### src/rtl/sdram_cmd_arbiter.sv
// SDRAM command sequencer: refresh/two-port arbitration feeding closed-page
// ACT/RD/WR/PRE and REF sequences onto a registered command bus.
module sdram_cmd_arbiter #(
  parameter int TRcd      = 3,
  parameter int TCas      = 3,
  parameter int TWr       = 2,
  parameter int TRp       = 3,
  parameter int TRfc      = 9,
  parameter int BankWidth = 2,
  parameter int RowWidth  = 13,
  parameter int ColWidth  = 9,
  parameter int DataWidth = 16,
  parameter int AddrWidth = BankWidth + RowWidth + ColWidth
) (
  input  logic                   i_dram_clk,
  input  logic                   i_rst,
  input  logic                   i_init_done,
  input  logic                   i_refresh_req,
  output logic                   o_refresh_ack,
  input  logic [1:0]             i_req,
  input  logic [1:0]             i_we,
  input  logic [2*AddrWidth-1:0] i_addr,
  input  logic [2*DataWidth-1:0] i_wdata,
  output logic [1:0]             o_gnt,
  output logic [1:0]             o_rvalid,
  output logic [DataWidth-1:0]   o_rdata,
  output logic [2:0]             o_cmd,
  output logic [BankWidth-1:0]   o_ba,
  output logic [RowWidth-1:0]    o_addr,
  output logic [DataWidth-1:0]   o_wdata,
  output logic                   o_wdata_oe,
  input  logic [DataWidth-1:0]   i_rdata
);

  localparam int TMax0 = (TRcd  > TCas) ? TRcd  : TCas;
  localparam int TMax1 = (TMax0 > TWr)  ? TMax0 : TWr;
  localparam int TMax2 = (TMax1 > TRp)  ? TMax1 : TRp;
  localparam int TMax  = (TMax2 > TRfc) ? TMax2 : TRfc;
  localparam int CntW  = $clog2(TMax + 1);

  localparam logic [2:0] CMD_NOP = 3'd0;
  localparam logic [2:0] CMD_ACT = 3'd1;
  localparam logic [2:0] CMD_RD  = 3'd2;
  localparam logic [2:0] CMD_WR  = 3'd3;
  localparam logic [2:0] CMD_PRE = 3'd4;
  localparam logic [2:0] CMD_REF = 3'd5;

  typedef enum logic [2:0] {
    IDLE, ACT_WAIT, RW, CAS_WAIT, WR_REC, PRE_WAIT, REF_WAIT
  } state_e;

  state_e                 state_q, state_d;
  logic [CntW-1:0]        cnt_q, cnt_d;
  logic                   last_q, last_d;
  logic                   port_q, port_d;
  logic                   we_q, we_d;
  logic [BankWidth-1:0]   bank_q, bank_d;
  logic [RowWidth-1:0]    row_q, row_d;
  logic [ColWidth-1:0]    col_q, col_d;
  logic [DataWidth-1:0]   wd_q, wd_d;

  logic [2:0]             cmd_q, cmd_d;
  logic [BankWidth-1:0]   ba_q, ba_d;
  logic [RowWidth-1:0]    addr_q, addr_d;
  logic [DataWidth-1:0]   wdata_q, wdata_d;
  logic                   oe_q, oe_d;
  logic [1:0]             gnt_q, gnt_d;
  logic [1:0]             rvalid_q, rvalid_d;
  logic [DataWidth-1:0]   rdata_q, rdata_d;
  logic                   ack_q, ack_d;

  logic                   expire, arb, do_pre, win;
  logic [AddrWidth-1:0]   win_addr;
  logic [DataWidth-1:0]   win_wdata;

  always_ff @(posedge i_dram_clk or posedge i_rst) begin
    if (i_rst) begin
      state_q  <= IDLE;
      cnt_q    <= '0;
      last_q   <= 1'b1;
      port_q   <= 1'b0;
      we_q     <= 1'b0;
      bank_q   <= '0;
      row_q    <= '0;
      col_q    <= '0;
      wd_q     <= '0;
      cmd_q    <= CMD_NOP;
      ba_q     <= '0;
      addr_q   <= '0;
      wdata_q  <= '0;
      oe_q     <= 1'b0;
      gnt_q    <= '0;
      rvalid_q <= '0;
      rdata_q  <= '0;
      ack_q    <= 1'b0;
    end else begin
      state_q  <= state_d;
      cnt_q    <= cnt_d;
      last_q   <= last_d;
      port_q   <= port_d;
      we_q     <= we_d;
      bank_q   <= bank_d;
      row_q    <= row_d;
      col_q    <= col_d;
      wd_q     <= wd_d;
      cmd_q    <= cmd_d;
      ba_q     <= ba_d;
      addr_q   <= addr_d;
      wdata_q  <= wdata_d;
      oe_q     <= oe_d;
      gnt_q    <= gnt_d;
      rvalid_q <= rvalid_d;
      rdata_q  <= rdata_d;
      ack_q    <= ack_d;
    end
  end

  always_comb begin
    state_d  = state_q;
    cnt_d    = cnt_q;
    last_d   = last_q;
    port_d   = port_q;
    we_d     = we_q;
    bank_d   = bank_q;
    row_d    = row_q;
    col_d    = col_q;
    wd_d     = wd_q;
    cmd_d    = CMD_NOP;
    ba_d     = ba_q;
    addr_d   = addr_q;
    wdata_d  = wdata_q;
    oe_d     = 1'b0;
    gnt_d    = '0;
    rvalid_d = '0;
    rdata_d  = rdata_q;
    ack_d    = 1'b0;
    arb      = 1'b0;
    do_pre   = 1'b0;
    expire   = (cnt_q == CntW'(1));

    // Round robin: with both ports asking, the one not granted last wins.
    win       = (&i_req) ? ~last_q : i_req[1];
    win_addr  = win ? i_addr[AddrWidth +: AddrWidth] : i_addr[0 +: AddrWidth];
    win_wdata = win ? i_wdata[DataWidth +: DataWidth] : i_wdata[0 +: DataWidth];

    unique case (state_q)
      IDLE: arb = 1'b1;
      ACT_WAIT: begin
        if (expire) begin
          cmd_d   = we_q ? CMD_WR : CMD_RD;
          ba_d    = bank_q;
          addr_d  = RowWidth'(col_q);
          oe_d    = we_q;
          if (we_q) wdata_d = wd_q;
          cnt_d   = we_q ? CntW'(TWr) : CntW'(TCas);
          state_d = RW;
        end else begin
          cnt_d = cnt_q - CntW'(1);
        end
      end
      RW: begin
        // Reads hold the CAS count one cycle so sampling lands at RD+TCas.
        if (!we_q) begin
          state_d = CAS_WAIT;
        end else if (expire) begin
          do_pre = 1'b1;
        end else begin
          cnt_d   = cnt_q - CntW'(1);
          state_d = WR_REC;
        end
      end
      CAS_WAIT: begin
        if (expire) begin
          rvalid_d[port_q] = 1'b1;
          rdata_d          = i_rdata;
          do_pre           = 1'b1;
        end else begin
          cnt_d = cnt_q - CntW'(1);
        end
      end
      WR_REC: begin
        if (expire) do_pre = 1'b1;
        else        cnt_d  = cnt_q - CntW'(1);
      end
      PRE_WAIT, REF_WAIT: begin
        if (expire) arb   = 1'b1;
        else        cnt_d = cnt_q - CntW'(1);
      end
      default: state_d = IDLE;
    endcase

    if (do_pre) begin
      cmd_d   = CMD_PRE;
      ba_d    = bank_q;
      addr_d  = '0;
      cnt_d   = CntW'(TRp);
      state_d = PRE_WAIT;
    end

    // Arbitration on the exact cycle a wait expires gives back-to-back
    // commands at the minimum legal spacing.
    if (arb) begin
      state_d = IDLE;
      cnt_d   = '0;
      if (i_init_done && i_refresh_req) begin
        cmd_d   = CMD_REF;
        ack_d   = 1'b1;
        cnt_d   = CntW'(TRfc);
        state_d = REF_WAIT;
      end else if (i_init_done && (|i_req)) begin
        cmd_d      = CMD_ACT;
        gnt_d[win] = 1'b1;
        last_d     = win;
        port_d     = win;
        we_d       = i_we[win];
        bank_d     = win_addr[AddrWidth-1 -: BankWidth];
        row_d      = win_addr[ColWidth +: RowWidth];
        col_d      = win_addr[ColWidth-1:0];
        wd_d       = win_wdata;
        ba_d       = win_addr[AddrWidth-1 -: BankWidth];
        addr_d     = win_addr[ColWidth +: RowWidth];
        cnt_d      = CntW'(TRcd);
        state_d    = ACT_WAIT;
      end
    end
  end

  assign o_cmd         = cmd_q;
  assign o_ba          = ba_q;
  assign o_addr        = addr_q;
  assign o_wdata       = wdata_q;
  assign o_wdata_oe    = oe_q;
  assign o_gnt         = gnt_q;
  assign o_rvalid      = rvalid_q;
  assign o_rdata       = rdata_q;
  assign o_refresh_ack = ack_q;

endmodule

### config.mk
export PLATFORM = asap7
export DESIGN_NAME = sdram_cmd_arbiter
export DESIGN_NICKNAME = d
export VERILOG_FILES = /design/src/rtl/sdram_cmd_arbiter.sv
export SDC_FILE = /design/constraint.sdc
export NUM_CORES = 1
export LEC_CHECK = 0
export ABC_CLOCK_PERIOD_IN_PS = 650
export BUFFER_PORTS_ARGS = -buffer_cell BUFx4_ASAP7_75t_R
export CORE_UTILIZATION = 58
export CORNER = BC
export DETAILED_ROUTE_END_ITERATION = 8
export PLACE_DENSITY = 0.87
export SYNTH_ARGS = -nofsm -noshare
export SYNTH_HDL_FRONTEND = slang
export SYNTH_SLANG_ARGS = --single-unit
### constraint.sdc
# times in ps, capacitances in fF
create_clock -name i_dram_clk -period 650 [get_ports i_dram_clk]
set_clock_uncertainty 20 [all_clocks]
set_input_delay 65 -clock i_dram_clk [delete_from_list [all_inputs] [get_ports i_dram_clk]]
set_output_delay 65 -clock i_dram_clk [all_outputs]
set_load 1 [all_outputs]
# After elaboration in Yosys (flattened, before gate mapping)
# Index checks and enable logic that the tools add are counted.
# op_classes
bitwise	2
n_reduce_logical	17
order_cmp	4
n_eq_ne	11
add_sub_neg	1
mux	58
# op_table
cell	count
13-bit 2-to-1 mux	6
3-bit 2-to-1 mux	10
2-bit 2-to-1 mux	14
24-bit 2-to-1 mux	1
4-bit 2-to-1 mux	6
16-bit 2-to-1 mux	1
1-bit 2-to-1 mux	14
4-bit case mux with 3 select lines	1
3-bit == test, second input constant	3
3-bit case mux with 3 select lines	1
3-bit AND reduction	3
4-bit != test, second input constant	2
3-bit by 2-bit == test with 1-bit output, second input constant	2
2-bit AND reduction	3
2-bit OR reduction	3
5-bit != test, second input constant	1
5-bit nonzero test	1
5-bit OR reduction	1
4-bit by 1-bit == test with 1-bit output, second input constant	1
1-bit logical AND	4
1-bit by 2-bit less-than comparator with 1-bit output, second input constant	2
1-bit case mux with 2 select lines	2
4-bit OR reduction	1
4-bit by 1-bit subtractor with 4-bit output, second input constant	1
other kinds (6)	9
# totals
word_cells	110
output_inout_bits	56
reg_bits	93

# Logic depth before layout (Yosys ltp)
# Gate-level depths: netlist of the first run.
# depth
ltp_word	9
mapped_depth	8

# Least setup slack after synthesis of the first run
# OpenSTA, ideal clock, no wires.
# synth_timing
path_type	input to register
from	input port i_refresh_req
to	register cnt_q[1]
path_stages	7
setup_time_ps	5.9
slack_ps	412.0
n_path_buf	1
arrival_ps	212.0
path_cell_list	INVx1 OA211x2 OA211x2 OR3x1 BUFx3 AO21x1 OA211x2
# synth_via
elab_chain_len	3
# synth_lines
item	line_no	text
from (decl)	18	input logic i_refresh_req,
1-bit logical AND	205	if (i_init_done && i_refresh_req) begin
4-bit 2-to-1 mux	205	
4-bit 2-to-1 mux	202	if (arb) begin
to (signal assigned)	98	cnt_q <= cnt_d;
to (decl)	53	logic [CntW-1:0] cnt_q, cnt_d;
# No other way between the ends.
# A chain may end at the register's enable or synchronous reset.

# Final worst setup path of the first run
# layout_timing
from	register state_q[2]
to	register wd_q[10]
# layout_via
elab_chain_len	4
word_cells_on_any_way	6
classes_between	eq/ne: 2; mux: 1; reduce/logical: 3
# layout_lines
item	line_no	text
from (decl)	52	state_e state_q, state_d;
from (signal assigned)	97	state_q <= state_d;
3-bit == test	146	unique case (state_q)
2-bit OR reduction	146	
1-bit case mux with 2 select lines (*)	146	
3-bit AND reduction (no source line) (*)	n/a	
to (signal assigned)	105	wd_q <= wd_d;
to (decl)	60	logic [DataWidth-1:0] wd_q, wd_d;
# Every way passes the cells marked *; elsewhere a longest branch is shown, timed or not.

==> impl_metrics.py, run 1 <==
metrics = {
    "synth": {
        "synth_top_cell_area_share_pct": 49.2,
        "synth_top_area_cell": "DFFASRHQNx1",
        "synth.area.top_cells": "DFFASRHQNx1 49%, NAND2x1 8.7%, INVx1 5.6%",
        "syn-cell-area_um2": 71.7,
        "syn_avg_cell_area_um2": 0.139,
        "yosysUniqueCellTypes": 31,
        "seq_area_frac_synth_pct": 49.2,
        "yosys_warnings": 1,
        "ys_seq_elements": 93,
        "syn-instance-count": 516,
    },
    "floorplan": {
        "start_util_pct": 59.9,
        "rows": 40,
        "die_h_um": 13.1,
        "dieArea_um2": 172,
        "floorplan.die.width_um": 13.1,
        "core-area_um2": 120,
        "ios": 160,
    },
    "critical_path": {
        "startpoint_type": "flop",
        "endpoint_kind": "flop",
        "cp_max_fo": 45,
        "path_class": "flop to flop",
        "cp.arrival_ps": 442,
        "required_ps": 664,
    },
    "placed_design": {
        "gp_congestion": 0.577,
        "hpwl_mm": 1.16,
        "port_buffers": 159,
    },
    "grt": {
        "overflow": 0,
        "grt_max_degree": 65,
        "grt.total_usage_pct": 10.7,
        "grt_first_pass_wirelength_mm": 2.44,
        "grt_pass1_vias": 5131,
    },
    "route": {
        "vias_per_cell": 6.50,
        "vias": 5417,
        "wirelength_mm": 1.50,
        "route.detailed.drc": 0,
        "wl_per_cell_um": 1.80,
        "dr.pass1.iters": 4,
        "drt_iter0_markers": 196,
        "final_antenna_net_count": 0,
    },
    "pwr": {
        "vdd_drop_max_mv": 6.24,
        "pwr_density_cell_nw_per_um2": 10700,
        "fin_total_pwr_w": 0.00100,
        "leakage_nw": 47.5,
    },
    "clock_network": {
        "clk_latency_ps": 48,
        "holdBufCountCts": 0,
        "cts-buffers-inserted": 9,
        "h-tree-depth": 3,
        "numClockSinks": 93,
        "post-cts-setup-buffers": 0,
        "tritoncts": "built",
        "cts-resized-gates": 0,
        "cts-root-buf": "BUFx4",
        "path_clk_slew_ps": 21,
        "clock_path_buffers": 2,
    },
    "finish": {
        "antenna_cells": 0,
        "area_delta_synth_final_pct": 30.7,
        "drive_above_1_share_pct": 36.8,
        "nets": 853,
    },
    "timing": {
        "relSlewSlack_pct": 30.5,
        "min_period_ps": 427,
        "drv_slew": 0,
        "hold_viol": 0,
        "setup_viol": 0,
        "tightest_slew_ps": 222,
        "clock.fmax_ghz": 2.34,
        "finalCritPeriodShare_pct": 65.7,
        "final.setup.tns_ps": 0,
        "rsz0062_at_grt": "false",
    },
    "run_status": {
        "status": "completed",
    },
    "worst_hold_path": {
        "hp-class": "input port to flop",
    },
    "run": {
        "maxCapViolCount": 0,
    },
}
layout by cell type (no fill, tap or decap), types with 3 or more instances in the layout:
master,instances
AND4x1,3
INVx2,3
OA21x2,37
DFFASRHQNx1,93
OR3x1,13
AO221x1,5
TIEHIx1,93
AND2x2,24
AND3x1,8
NAND2x1,71
OR2x2,5
AO21x1,36
OAI21x1,5
AO32x1,10
BUFx4,168
INVx1,91
AOI21x1,27
NOR2x1,12
OA211x2,29
report_power, final:
| group | switching (W) | internal, W | leakage [nW] |
|---|---|---|---|
| clock | 0.0000731 | 0.0000547 | 1.34 |
| combinational | 0.000187 | 0.000264 | 35.5 |
| sequential | 0.0000857 | 0.000337 | 10.6 |
cell families (layout without fill, tap and decap cells):
kind of cell | Yosys count | count (layout) | share of synthesized area, %
AND/OR/NAND/NOR | 140 | 140 | 17.6
buffers and inverters | 125 | 270 | 9.26
AO/OA/AOI/OAI | 156 | 156 | 23.7
adder cells (fa/ha/maj) | 1 | 1 | 0.183
flip-flops | 93 | 93 | 49.2
other | 1 | 93 | 0.0610
worst max-delay path, stage by stage, from the launching register on:
cell         delay, ps
DFFASRHQNx1         95
INVx1               43
AOI211x1            56
NOR2x1             100
OA211x2             72
AOI21x1             11
cell type report:
| class | count | area (um^2) |
|---|---|---|
| Clock inverter | 4 | 0.365 |
| Sequential cell | 93 | 35.3 |
| Inverter | 94 | 4.16 |
| Timing Repair Buffer | 161 | 16.4 |
| Fill cell | 587 | 25.9 |
| Multi-Input combinational cell | 297 | 29.7 |
| Clock buffer | 11 | 1.33 |
| Tap cell | 80 | 2.33 |
| Tie cell | 93 | 4.07 |
sequential cells by signal, summed over array words and instances (netlist names):
register       count
o_rdata           16
o_cmd              3
o_addr            13
o_rvalid           2
o_wdata_oe         1
cnt_q              4
col_q              9
o_refresh_ack      1
wd_q              16
port_q             1
bank_q             2
o_gnt              2
o_ba               2
we_q               1
state_q            3
o_wdata           16
last_q             1
stage by stage:
step / setup slack [ps] / cell area (um^2) / hold slack (ps) / std cells / utilization, %
6_report: 223 / 93.6 / 13.7 / 833 / 78.3
5_1_grt: 203 / 93.6 / 10.9 / 833 / 78.3
4_1_cts: 232 / 93.6 / 13.0 / 833 / 78.3
3_5_place_dp: 235 / 91.9 / 19.8 / 818 / 76.9
3_3_place_gp: 245 / 91.9 / 18.7 / 818 / 76.9
2_1_floorplan: 322 / 75.7 / 17.3 / 608 / -
Yosys cell counts:
library cell and number:
AND5x1 1, AOI22x1 2, AOI21x1 27, BUFx6f 2
AND2x4 1, OR4x1 1, BUFx3 3, NAND2x1 71
AND5x2 1, NOR2x1 12, OA21x2 37, AO32x1 10
AND3x1 8, AO221x1 5, AO22x1 1, MAJx2 1
TIEHIx1 1, OR2x2 5, DFFASRHQNx1 93, INVx1 92
OR3x1 13, OA211x2 29, OAI22x1 2, INVx2 2
AO21x1 36, BUFx4f 1, AOI211x1 2, OAI21x1 5
AND2x2 24, BUFx2 25, AND4x1 3
path summary, 6_finish.rpt:
kind,startpoint,to,slack [ps],cells after the start
max in group asynchronous,i_rst,last_q,443,3
min,i_rdata[4],o_rdata[4],14,2
max reg2reg,state_q[2],wd_q[10],223,5
min reg2reg,o_ba[1],o_ba[1],19,1
max,state_q[2],wd_q[10],223,5
min in group asynchronous,i_rst,o_wdata_oe,32,2
layer usage:
| layer | global-route usage, % | wire, um | vias up | part of all wire (%) |
|---|---|---|---|---|
| M1 | - | - | 2055 | - |
| M2 | 23.3 | 503 | 2812 | 34 |
| M3 | 20.7 | 714 | 463 | 48 |
| M4 | 3.82 | 198 | 87 | 13 |
| M5 | 4.99 | 85 | 0 | 5.7 |
| M6 | 0 | 0 | 0 | 0 |
| M7 | 0 | 0 | - | 0 |
(Power assumes the default switching activity.)
==> run 2: changes to the inputs <==
ABC_AREA = 1   (was unset)
ABC_CLOCK_PERIOD_IN_PS = 350   (was 650)
CORE_UTILIZATION = 49   (was 58)
PLACE_DENSITY = 0.78   (was 0.87)
clock period = 350 ps   (was 650 ps; I/O delays follow)
==> run 2 against run 1 <==
Effect of this change: critical path type unchanged; critical path depth is 5 higher; cell count is 19% higher; cell area is 13% higher; via count is 8.8% higher; first-iteration DRC count is 66% lower; die area is 17% higher.
==> impl_metrics.py, run 2 <==
metrics = {
    "run_status": {
        "status": "completed",
    },
    "grt": {
        "grt_first_pass_wirelength_mm": 2.69,
        "grt_max_degree": 55,
        "overflow": 0,
        "grt_pass1_vias": 5742,
        "grt.total_usage_pct": 10.4,
    },
    "synth": {
        "syn-cell-area_um2": 73.0,
        "synth_top_area_cell": "DFFASRHQNx1",
        "synth_common_cells": "95 x INVx1, 93 x DFFASRHQNx1, 66 x AO21x1, 57 x NAND2x1, 40 x NOR2x1",
        "synth_top_cell_area_share_pct": 48.3,
        "yosysUniqueCellTypes": 32,
        "async_reset_ff_share_pct": 100,
        "synth.area.top_cells": "DFFASRHQNx1 48%, AO21x1 7.9%, NAND2x1 6.8%",
        "syn-instance-count": 524,
        "syn_avg_cell_area_um2": 0.139,
        "seq_area_frac_synth_pct": 48.3,
        "yosys_warnings": 1,
        "synth.most_common_cell": "INVx1",
        "ys_seq_elements": 93,
        "synth_flop_cell": "DFFASRHQNx1",
    },
    "finish": {
        "final_common_cell": "BUFx4",
        "area_delta_synth_final_pct": 44.4,
        "drive_above_1_share_pct": 43.7,
        "antenna_cells": 0,
        "mostFrequentLayoutCells": "168 x BUFx4, 132 x BUFx2, 94 x INVx1, 93 x DFFASRHQNx1, 93 x TIEHIx1",
        "nets": 1005,
    },
    "critical_path": {
        "required_ps": 375,
        "startpoint_type": "flop",
        "r2r-start": "state_q[1]",
        "cp_max_fo": 19,
        "reg2reg_setup_slack_ps": 48,
        "r2r-end": "o_addr[8]",
        "cp.arrival_ps": 328,
        "endpoint_kind": "flop",
        "path_class": "flop to flop",
        "ff2ff_path_depth": 10,
    },
    "timing": {
        "relSlewSlack_pct": 59.1,
        "drv_slew": 0,
        "hold_viol": 0,
        "setup_viol": 0,
        "final.setup.tns_ps": 0,
        "clock.fmax_ghz": 3.31,
        "rsz0062_at_grt": "false",
        "tightest_slew_ps": 131,
        "min_period_ps": 302,
        "finalCritPeriodShare_pct": 86.4,
        "finalWorstSetupSlack_ps": 47.6,
    },
    "clock_network": {
        "path_clk_slew_ps": 20,
        "clk_latency_ps": 49,
        "clock_path_buffers": 2,
        "numClockSinks": 93,
        "tritoncts": "built",
        "h-tree-depth": 3,
        "cts-buffers-inserted": 9,
        "cts-resized-gates": 0,
        "cts-root-buf": "BUFx4",
    },
    "run": {
        "maxCapViolCount": 0,
    },
    "floorplan": {
        "die_h_um": 14.2,
        "core-area_um2": 144,
        "start_util_pct": 50.6,
        "rows": 44,
        "floorplan.die.width_um": 14.2,
        "ios": 160,
        "dieArea_um2": 202,
    },
    "pwr": {
        "vdd_drop_max_mv": 4.77,
        "leakage_nw": 55.3,
        "pwr_density_cell_nw_per_um2": 20200,
    },
    "placed_design": {
        "gp_congestion": 0.571,
        "dp_slack_ps": 75.8,
        "hpwl_mm": 1.19,
        "port_buffers": 159,
    },
    "route": {
        "wirelength_mm": 1.68,
        "drt_iter0_markers": 67,
        "dr.pass1.iters": 4,
        "vias_per_cell": 5.93,
        "wl_per_cell_um": 1.69,
        "vias": 5892,
        "route.detailed.drc": 0,
        "final_antenna_net_count": 0,
    },
    "worst_hold_path": {
        "whs_endpoint": "o_cmd[0]",
        "hp-start": "i_refresh_req",
        "hold_path_depth": 4,
        "hp-class": "input port to flop",
    },
}
-- run 2: kinds of logic after synthesis --
| group | share of synthesized area [%] |
|---|---|
| and+or+nand+nor | 20.6 |
| AOI/OAI and AO/OA | 20.7 |
| buffers and inverters | 9.89 |
| DFF | 48.3 |
| xor gates and xnor gates | 0.439 |
| other | 0.0599 |
-- run 2: worst max path at each step --
stage,end,startpoint,cells after the start,slack [ps]
5_1_grt,o_addr[8],state_q[1],10,42
2_1_floorplan,last_q,i_rst,1,52
4_1_cts,o_addr[8],state_q[1],10,53
6_report,o_addr[8],state_q[1],10,48
3_5_place_dp,wd_q[12],state_q[1],7,76
3_3_place_gp,wd_q[4],state_q[1],7,81
-- run 2: area by class of cell --
class	instances	area, um^2
sequential	93	35.3
clock inverter	4	0.350
timing repair buffer	298	26.5
multi-input combinational	303	30.5
clock buffer	12	1.46
tap	88	2.57
fill	700	38.9
inverter	103	4.74
tie	93	4.07
-- run 2: layer usage --
metal,vias to the layer above,global-route usage [%],wire length [um]
M1,2290,-,-
M2,3115,22.6,577
M3,394,21.3,823
M4,93,3.45,184
M5,0,3.76,92
M6,0,0,0
M7,-,0,0
-- run 2: stage by stage --
step                      total power (W)  util (%)  instances  area [um^2]  hold slack [ps]
after CTS                         0.00213      73.0        994          105            0.705
after floorplan                   0.00154         -        616         77.0             14.5
final                             0.00213      73.0        994          105             2.43
after detailed placement          0.00181      65.2        847         94.0             19.8
after global placement            0.00180      65.2        847         94.0             20.2
after global routing              0.00221      73.0        994          105             1.40
-- run 2: power breakdown --
| group | internal [W] | switching [W] |
|---|---|---|
| Clock | 0.000111 | 0.000140 |
| Sequential | 0.000622 | 0.000132 |
| Combinational | 0.000613 | 0.000514 |
| Total | 0.00135 | 0.000786 |
-- run 2: worst max-delay path, cell delays in order (launching register included) --
cell and delay, ps:
DFFASRHQNx1 75, AND2x2 28, NAND2x1 10, OAI21x1 17, BUFx3 27, NAND3x1 34, INVx5 27, AOI22x1 18
BUFx2 17, NAND2x1 6, BUFx2 13
-- run 2: timing repair --
item / in CTS / in global routing
endpoints found under the setup margin: 0 / 0
endpoints found under the hold margin: 70 / 0
hold buffers: 131 / 0
setup buffers: 0 / 0
